--- src/rtl/freq_div_pkg.sv ---
// Shared types and helpers for the programmable rate divider.
// Covers the FSM states, the output modes and the square-wave half-period.
package freq_div_pkg;

  typedef enum logic {IDLE, RUN} fd_state_t;
  typedef enum logic {SQUARE, PULSE} fd_mode_t;

  // High phase length ceil(n/2); one extra bit so n = all-ones cannot overflow.
  function automatic logic [32:0] half_period(input logic [31:0] n);
    return (33'(n) + 33'd1) >> 1;
  endfunction

endpackage

--- src/rtl/freq_div_prog.sv ---
// Programmable synchronous divider producing a square or single-pulse enable.
// Divisor changes made while running wait for the next period boundary.
module freq_div_prog
  import freq_div_pkg::*;
#(
  parameter int WIDTH   = 8,
  parameter int DEF_DIV = 4
) (
  input  logic             clk,
  input  logic             init,
  input  logic             en,
  input  logic             mode,
  input  logic             load,
  input  logic [WIDTH-1:0] div,
  output logic             o,
  output logic             tick,
  output logic             pend
);

  // Handshake: load is a single-cycle strobe with div valid in the same cycle;
  // there is no ready, every strobe is accepted (a newer one overwrites a pending one).

  fd_state_t        state, state_n;
  logic [WIDTH-1:0] cnt, cnt_n;
  logic [WIDTH-1:0] div_r, div_r_n;
  logic [WIDTH-1:0] div_p, div_p_n;
  logic             pend_r, pend_n;
  logic             last;
  logic             run;
  logic [32:0]      half;
  logic             o_sq;

  assign last = (cnt == div_r - WIDTH'(1));

  always_comb begin
    state_n = state;
    cnt_n   = cnt;
    div_r_n = div_r;
    div_p_n = div_p;
    pend_n  = pend_r;
    case (state)
      IDLE: begin
        cnt_n  = '0;
        pend_n = 1'b0;
        if (pend_r) div_r_n = div_p;
        if (load)   div_r_n = div;
        if (en && (div_r_n != '0)) state_n = RUN;
      end
      RUN: begin
        if (!en) begin
          // Stopping applies any waiting divisor so the next start uses it.
          state_n = IDLE;
          cnt_n   = '0;
          pend_n  = 1'b0;
          if (pend_r) div_r_n = div_p;
          if (load)   div_r_n = div;
        end else if (last) begin
          cnt_n = '0;
          if (pend_r) begin
            div_r_n = div_p;
            pend_n  = 1'b0;
            if (div_p == '0) state_n = IDLE;
          end
          // A strobe on the boundary edge waits for the following boundary.
          if (load) begin
            div_p_n = div;
            pend_n  = 1'b1;
          end
        end else begin
          cnt_n = cnt + WIDTH'(1);
          if (load) begin
            div_p_n = div;
            pend_n  = 1'b1;
          end
        end
      end
      default: state_n = IDLE;
    endcase
  end

  always_ff @(posedge clk) begin
    if (init) begin
      state  <= IDLE;
      cnt    <= '0;
      div_r  <= WIDTH'(DEF_DIV);
      div_p  <= '0;
      pend_r <= 1'b0;
    end else begin
      state  <= state_n;
      cnt    <= cnt_n;
      div_r  <= div_r_n;
      div_p  <= div_p_n;
      pend_r <= pend_n;
    end
  end

  assign run  = (state == RUN);
  assign half = half_period(32'(div_r));
  assign o_sq = run && (33'(cnt) < half);
  assign tick = run && (cnt == '0);
  assign o    = (fd_mode_t'(mode) == PULSE) ? tick : o_sq;
  assign pend = pend_r;

endmodule

--- config.mk ---
export PLATFORM = asap7
export DESIGN_NAME = freq_div_prog
export DESIGN_NICKNAME = d
export VERILOG_FILES = /design/src/rtl/freq_div_pkg.sv /design/src/rtl/freq_div_prog.sv
export SDC_FILE = /design/constraint.sdc
export NUM_CORES = 1
export LEC_CHECK = 0
export BUFFER_PORTS_ARGS = -buffer_cell BUFx3_ASAP7_75t_R
export CAP_MARGIN = 20
export CELL_PAD_IN_SITES_DETAIL_PLACEMENT = 0
export CELL_PAD_IN_SITES_GLOBAL_PLACEMENT = 1
export CORE_ASPECT_RATIO = 2
export CORE_MARGIN = 0.75
export CORE_UTILIZATION = 51
export CORNER = WC
export DETAILED_ROUTE_END_ITERATION = 16
export PLACE_DENSITY_LB_ADDON = 0.08
export SLEW_MARGIN = 20
export SYNTH_ARGS = -nofsm -noshare
export SYNTH_HDL_FRONTEND = slang
export SYNTH_SLANG_ARGS = --single-unit
--- constraint.sdc ---
# times in ps, capacitances in fF
create_clock -name clk -period 1370 [get_ports clk]
set_clock_uncertainty 10 [all_clocks]
set_input_delay 205.5 -clock clk [delete_from_list [all_inputs] [get_ports clk]]
set_output_delay 205.5 -clock clk [all_outputs]
set_load 5 [all_outputs]
==> results.yml, run 1 <==
critical_path:
  critical_path_arrival_ps: 596
  r2r_end: "pend"
  worstSetupPathType: "flop to primary output"
  reg2reg_slack_ps: 776
  startpoint_type: "flop"
  r2r_start: "div_r[0]"
  critical_path.max_fanout: 12
  cp.required_ps: 1155
  cp-end-kind: "primary output"
  rr_worst_depth: 6
sta:
  rsz0062_at_grt: "false"
  slew_headroom_pct: 34.6
  drv_slew: 0
  fmax_ghz: 1.23
  finalHoldViolations: 0
  final-setup-viol-count: 0
  worst_pin_slew_ps: 209
  min_period_ps: 811
  fin_tns_setup_ps: 0
  period_share_pct: 59.2
drt:
  drt-total-wl_um: 611
  vias: 2182
  first_pass_iters: 4
  antenna_left: 0
  wl_per_cell_um: 1.85
  initialDrtViolationCount: 39
  via_per_inst: 6.61
  post-route-drc-count: 0
clock_network:
  postCtsResizedCells: 0
  cts_buffers: 3
  root_buffer: "BUFx4"
  htreeDepth: 1
  hold_buffers: 0
  cts_tree: "built"
  cts.path.max_buffers: 2
  path_clk_slew_ps: 46
  cts.sinks: 26
  cts_setup_buffers: 0
  clk_latency_ps: 82
placed_design:
  port_buffers: 15
  dp_hpwl_um: 488
  gp_congestion: 0.524
  dp.cells: 326
logic_synthesis:
  synth_xor_area_share_pct: 7.82
  ys_ff_latch: 26
  seq_area_frac_synth_pct: 24.5
  synth.distinct_cells: 34
  synth_warnings: 1
  synthAdderAreaFrac_pct: 0.424
  postSynthAreaPerCell_um2: 0.118
  synthSimpleGateAreaFrac_pct: 31.3
  synth_cells: 263
  yosysTopAreaCell: "DFFHQNx1"
  synth_compound_area_share_pct: 24.9
  yosys-top-cells-count: "29 x NAND2x1, 26 x DFFHQNx1, 25 x BUFx2, 20 x OA211x2, 19 x INVx1"
  synth_ff_type: "DFFHQNx1"
  synth.top_cells.by_area: "DFFHQNx1 24%, NAND2x1 8.2%, OA211x2 7.5%"
  synth_most_common_cell: "NAND2x1"
  synth_comb_area_leader: "simple AND/OR/NAND/NOR gates"
  async_flop_share_pct: 0
  synth_top_area_share_pct: 24.5
  syn_nets: 276
  syn_area_um2: 31.0
finish:
  fin_cells: 330
  insertedDiodeCount: 0
  nFillCells: 350
  fin_nets: 264
  area_growth_pct: 4.57
  drive_gt1_share_pct: 32.8
run:
  cap_violations: 0
global_routing:
  grt_usage_pct: 8.89
  first_global_vias: 2133
  grt_pass1_wl_um: 969
  gr-total-overflow: 0
  grt_max_degree: 17
hold_path:
  hold_path_class: "flop to flop"
  worstHoldStart: "div_p[7]"
  min_path_cells: 2
  whs_endpoint: "div_p[7]"
outcome:
  outcome: "finished, final reports clean"
die:
  fp.dieW_um: 7.01
  die-area_um2: 87.8
  core_um2: 58.9
  rows: 40
  start_util_pct: 52.6
  ioPinCount: 16
  die_y_um: 12.5
power:
  total_leakage_power_uw: 0.376
  vdd_ir_drop_max_mv: 0.852
  cellPowerDensity_nw_per_um2: 1340
[power by group]
group / leakage [µW] / internal, µW / switching, µW
registers: 0.0696 / 18.8 / 2.07
clock network: 0.00601 / 3.37 / 5.93
logic: 0.301 / 6.96 / 5.99
[critical path: stages, from the launching register on]
cell      delay, ps
DFFHQNx1        140
OR4x1           101
OR4x1            73
OR2x2            43
OA22x2           40
AO32x1           47
AO21x1           34
BUFx3            36
[worst max-delay path by stage]
| stage | startpoint | end | slack (ps) | cells past startpoint |
|---|---|---|---|---|
| 2_1_floorplan | div_r[0] | o | 689 | 7 |
| 3_3_place_gp | div_r[0] | o | 661 | 7 |
| 3_5_place_dp | div_r[0] | o | 658 | 7 |
| 4_1_cts | div_r[0] | o | 559 | 7 |
| 5_1_grt | div_r[0] | o | 539 | 7 |
| 6_report | div_r[0] | o | 559 | 7 |
[per-stage QoR]
stage | setup WS (ps) | cell area, µm² | hold slack [ps] | power, µW | util, %
global route | 539 | 32.4 | 117 | 44.7 | 55.0
global placement | 661 | 32.0 | 112 | 34.8 | 54.3
finish | 559 | 32.4 | 113 | 43.5 | 55.0
detailed placement | 658 | 32.0 | 112 | 34.9 | 54.3
CTS | 559 | 32.4 | 113 | 43.4 | 55.0
floorplan | 689 | 31.0 | 104 | 33.8 | -
[cell usage in the layout, fill, tap and decap left out, drive strengths merged, types with 3 or more instances in the layout]
| cell | count |
|---|---|
| AND4 | 8 |
| XNOR2 | 11 |
| AND2 | 18 |
| OA211 | 20 |
| OA21 | 6 |
| OAI21 | 6 |
| AND3 | 16 |
| OR4 | 6 |
| NAND2 | 29 |
| AOI22 | 3 |
| BUF | 18 |
| INV | 20 |
| AO21 | 16 |
| AND5 | 3 |
| OR3 | 13 |
| NOR2 | 7 |
| AOI211 | 4 |
| XOR2 | 4 |
| AO32 | 3 |
| DFFHQN | 26 |
[flip-flops by register name (all words and copies together), names as in the netlist]
register / cells
pend: 1
div_p: 8
div_r: 8
cnt: 8
run: 1
[cell families after synthesis]
| logic type | count (synthesis) |
|---|---|
| xor+xnor | 15 |
| fa+ha+maj | 1 |
| simple gates | 104 |
| compound gates | 66 |
| buf+inv | 51 |
| flops | 26 |
[metal layers]
layer	part of all wire (%)	global-route usage, %	wire length [µm]
M2	31	13.9	189
M3	63	24.0	387
M4	3.3	1.23	20
M5	2.1	2.90	13
M6	0	0	0
M7	0	0	0
[area by class of cell]
type	instances	area, µm²	area share, %
flip-flops and latches	26	7.58	23.4
well taps	80	2.33	7.20
clock buffers	3	0.306	0.946
repair buffers	15	1.31	4.05
clock inverters	1	0.0729	0.225
inverters	19	0.831	2.57
multi-input cells	186	19.9	61.6
(Power assumes the default switching activity.)
==> inputs of run 2 (changes only) <==
CORE_UTILIZATION = 48   (was 51)
clock period = 760 ps   (was 1370 ps; I/O delays follow)
==> results.yml, run 2 (synthesis gave the netlist of run 1 again) <==
sta:
  slew_headroom_pct: 35.1
  period_share_pct: 93.7
  rsz0062_at_grt: "false"
  fmax_ghz: 1.40
  finalHoldViolations: 0
  drv_slew: 0
  final-setup-viol-count: 0
  min_period_ps: 712
  fin_tns_setup_ps: 0
  worst_pin_slew_ps: 208
critical_path:
  crit_path_frequent_cell: "OR4x1"
  cp_slowest_cell: "DFFHQNx1"
  worstSetupPathType: "flop to primary output"
  worstPathCellList: "OR4x1, OR4x1, OR2x2, OA22x2, AO32x1, AO21x1, BUFx3"
  cp.required_ps: 636
  startpoint_type: "flop"
  critical_path_arrival_ps: 588
  cp-end-kind: "primary output"
  cp_slowest_stage_delay_ps: 134
  critical_path_buf_inv_count: 1
  cp_top_family: "simple AND/OR/NAND/NOR gates"
  critical_path.max_fanout: 10
global_routing:
  first_global_vias: 2104
  grt_usage_pct: 8.71
  grt_pass1_wl_um: 999
  use_m3_pct: 22.2
  grt.busiest_layer: "M3"
  gr-total-overflow: 0
  grt_max_degree: 17
  m4_usage_pct: 1.02
  use_m2_pct: 15.0
clock_network:
  cts.sinks: 26
  root_buffer: "BUFx4"
  postCtsResizedCells: 0
  cts_setup_buffers: 0
  path_clk_slew_ps: 42
  cts_tree: "built"
  cts.path.max_buffers: 2
  clk_latency_ps: 79
  cts_buffers: 3
  hold_buffers: 0
  htreeDepth: 1
power:
  total_leakage_power_uw: 0.379
  finalPower_uw: 78.6
  cellPowerDensity_nw_per_um2: 2410
  vdd_ir_drop_max_mv: 1.44
placed_design:
  dp_hpwl_um: 489
  port_buffers: 15
  gp_congestion: 0.511
  dp.cells: 330
drt:
  wl_per_cell_um: 1.85
  drt-total-wl_um: 617
  first_pass_iters: 3
  vias: 2180
  antenna_left: 0
  post-route-drc-count: 0
  initialDrtViolationCount: 24
  via_per_inst: 6.53
die:
  die-area_um2: 92.3
  fp.dieW_um: 7.18
  die_y_um: 12.9
  core_um2: 62.8
  ioPinCount: 16
  start_util_pct: 49.3
  rows: 41
finish:
  area_growth_pct: 5.37
  fin_cells: 334
  reg.largest.list: "cnt (8), div_p (8), div_r (8)"
  fin_nets: 266
  insertedDiodeCount: 0
  mostFrequentLayoutCell: "NAND2x1"
  drive_gt1_share_pct: 33.3
  nFillCells: 388
  layout_common_cells: "29 x NAND2x1, 26 x DFFHQNx1, 20 x OA211x2"
  final_core_util_pct: 52.0
hold_path:
  hold_path_class: "input port to flop"
run:
  cap_violations: 0
outcome:
  outcome: "finished, final reports clean"
[run 2: cell count changes in the layout (fill, tap and decap cells not counted)]
cell    before  now
BUFx4f       0    1
BUFx2        0    2
INVx3        1    0
[run 2: stage by stage]
| step | cell area [µm²] | hold slack (ps) | setup slack (ps) |
|---|---|---|---|
| floorplan | 31.0 | 104 | 171 |
| global placement | 32.2 | 112 | 150 |
| detailed placement | 32.2 | 114 | 142 |
| CTS | 32.6 | 46.4 | 45.3 |
| global route | 32.6 | 45.3 | 29.4 |
| finish | 32.6 | 48.5 | 48.0 |
[run 2: cell type report]
class                           instances  area [µm²]  share of cell area [%]
Clock buffer                            4       0.423                    1.30
Inverter                               19       0.831                    2.55
Multi-Input combinational cell        186        19.9                    61.1
Sequential cell                        26        7.58                    23.2
Tap cell                               82        2.39                    7.33
Timing Repair Buffer                   17        1.46                    4.47
[run 2: path summary, 6_finish.rpt]
path	start	to	slack, ps	depth (start not counted)
max	div_r[1]	o	48	7
min	init	div_r[6]	49	2
max reg2reg	div_r[1]	pend	181	6
min reg2reg	div_p[7]	div_p[7]	115	2
[run 2: layer usage]
metal / routed length (µm) / share of wire (%)
M2: 201 / 33
M3: 381 / 62
M4: 18 / 2.9
M5: 16 / 2.6
M6: 0 / 0
M7: 0 / 0
[run 2: report_power, final]
group | leakage, µW | switching, µW | internal (µW)
sequential | 0.0696 | 3.35 | 33.9
clock | 0.00684 | 9.77 | 7.48
combinational | 0.303 | 11.1 | 12.7
==> inputs of run 3 (changes only) <==
ABC_AREA = 1   (was default)
==> results.yml, run 3 <==
sta:
  fmax_ghz: 1.44
  finalHoldViolations: 0
  worst_pin_slew_ps: 212
  final-setup-viol-count: 0
  fin_tns_setup_ps: 0
  period_share_pct: 91.5
  slew_headroom_pct: 33.8
  rsz0062_at_grt: "false"
  drv_slew: 0
  min_period_ps: 695
power:
  pwr-share-seq_pct: 43.3
  p_int_uw: 53.6
  vdd_ir_drop_max_mv: 0.617
  combPwrFrac_pct: 37.7
  swShare_pct: 37.4
  pwr-share-clk_pct: 19.0
  total_leakage_power_uw: 0.416
  p_switching_uw: 32.3
  cellPowerDensity_nw_per_um2: 2330
finish:
  layout_common_cells: "43 x NOR2x1, 33 x INVx1, 31 x NAND2x1"
  insertedDiodeCount: 0
  nFillCells: 430
  fin_cells: 386
  reg.largest.list: "cnt (8), div_p (8), div_r (8)"
  mostFrequentLayoutCell: "NOR2x1"
  final_core_util_pct: 52.0
  area_growth_pct: 6.72
  multi_input_area_um2: 23.5
  drive_gt1_share_pct: 25.5
  fin_nets: 312
  final-seq-area_um2: 7.60
logic_synthesis:
  synth.distinct_cells: 25
  postSynthAreaPerCell_um2: 0.116
  syn_nets: 312
  synth_ff_type: "DFFHQNx1"
  seq_area_frac_synth_pct: 21.8
  synth_most_common_cell: "NOR2x1"
  async_flop_share_pct: 0
  ys_ff_latch: 26
  synth_warnings: 1
  syn_area_um2: 34.7
  synth_cells: 299
  synth_top_area_share_pct: 21.8
  yosys-top-cells-count: "43 x NOR2x1, 33 x INVx1, 31 x NAND2x1, 29 x AOI21x1, 26 x DFFHQNx1"
  synth.top_cells.by_area: "DFFHQNx1 22%, NOR2x1 11%, AOI21x1 9.7%"
  yosysTopAreaCell: "DFFHQNx1"
global_routing:
  gr-total-overflow: 0
  grt_max_degree: 19
  grt_usage_pct: 8.48
  grt_pass1_wl_um: 1040
  first_global_vias: 2179
clock_network:
  cts.path.max_buffers: 2
  root_buffer: "BUFx4"
  postCtsResizedCells: 0
  cts_setup_buffers: 0
  cts.sinks: 26
  htreeDepth: 1
  hold_buffers: 0
  clk_latency_ps: 80
  path_clk_slew_ps: 43
  cts_tree: "built"
  cts_buffers: 3
drt:
  initialDrtViolationCount: 10
  drt-total-wl_um: 646
  antenna_left: 0
  via_per_inst: 5.72
  vias: 2209
  wl_per_cell_um: 1.67
  post-route-drc-count: 0
  first_pass_iters: 2
critical_path:
  cp-end-kind: "primary output"
  startpoint_type: "flop"
  cp_slowest_stage_delay_ps: 139
  critical_path_arrival_ps: 571
  critical_path.max_fanout: 7
  worstPathCellList: "NOR2x2, NAND2x1, INVx1, NAND2x1, INVx1, NAND2x1, AOI21x1, NOR2x1, OAI21x1, AOI21x1, INVx1, BUFx3"
  worstSetupPathType: "flop to primary output"
  cp_slowest_cell: "DFFHQNx1"
  cp.required_ps: 636
run:
  cap_violations: 0
die:
  core_um2: 71.2
  die-area_um2: 102
  start_util_pct: 48.7
  rows: 44
  die_y_um: 13.5
  fp.dieW_um: 7.51
  ioPinCount: 16
placed_design:
  gp_congestion: 0.532
  dp_hpwl_um: 571
  dp.cells: 382
  port_buffers: 15
outcome:
  outcome: "finished, final reports clean"
hold_path:
  hold_path_class: "input port to flop"
## run 3: cell count changes after synthesis, moves of 10 or more
cell,change
NOR2x1,+36
AOI21x1,+28
XNOR2x2,-10
OA211x2,-12
NOR2x2,+12
OAI21x1,+15
AND3x1,-11
INVx1,+14
OR3x1,-13
## run 3: area by class of cell
| cell class | count | share of cell area [%] |
|---|---|---|
| Timing Repair Buffer | 17 | 3.94 |
| Inverter | 34 | 4.13 |
| Multi-Input combinational cell | 217 | 63.5 |
| Clock buffer | 3 | 0.827 |
| Tap cell | 88 | 6.93 |
| Clock inverter | 1 | 0.197 |
| Sequential cell | 26 | 20.5 |
## run 3: power groups by stage
stage               sequential, µW  clock (µW)  combinational [µW]
floorplan                     36.9           0                31.8
global placement              38.7           0                32.8
detailed placement            38.8           0                32.8
CTS                           37.4        16.6                32.9
global route                  37.5        17.3                34.3
finish                        37.4        16.4                32.6
## run 3: final timing paths
check | endpoint | depth (start not counted) | start | slack, ps
min reg2reg | cnt[0] | 1 | cnt[0] | 102
max reg2reg | pend | 10 | div_r[0] | 154
min | run | 2 | init | 32
max | o | 12 | div_r[0] | 65
## run 3: through the flow
| stage | instance area (µm²) | power, µW | hold slack (ps) | worst slack, ps |
|---|---|---|---|---|
| finish | 37.0 | 86.3 | 32.3 | 64.8 |
| floorplan | 34.7 | 68.7 | 92.2 | 241 |
| global placement | 36.6 | 71.6 | 104 | 161 |
| detailed placement | 36.6 | 71.5 | 103 | 156 |
| global route | 37.0 | 89.1 | 32.1 | 42.6 |
| CTS | 37.0 | 86.9 | 31.8 | 62.2 |
## run 3: cell families (layout without fill, tap and decap cells)
| group | Yosys count | after routing | synth area share (%) |
|---|---|---|---|
| and+or+nand+nor | 127 | 127 | 37.1 |
| AOI/OAI and AO/OA | 77 | 77 | 24.5 |
| buffers and inverters | 56 | 55 | 10.4 |
| DFF | 26 | 26 | 21.8 |
| xor gates and xnor gates | 13 | 13 | 6.05 |
## run 3: routing by layer
| metal | global-route usage, % | wire [µm] | up-vias |
|---|---|---|---|
| M1 | - | - | 950 |
| M4 | 1.10 | 23 | 9 |
| M6 | 0 | 0 | 0 |
| M3 | 23.3 | 417 | 66 |
| M2 | 12.4 | 186 | 1184 |
| M7 | 0 | 0 | - |
| M5 | 3.00 | 18 | 0 |
## run 3: critical path, delay by kind of cell, from the launching register on
family	cells	cell delay, ps
AND/OR/NAND/NOR	5	183
flip-flops	1	139
buffers and inverters	4	106
AO/OA/AOI/OAI	3	62
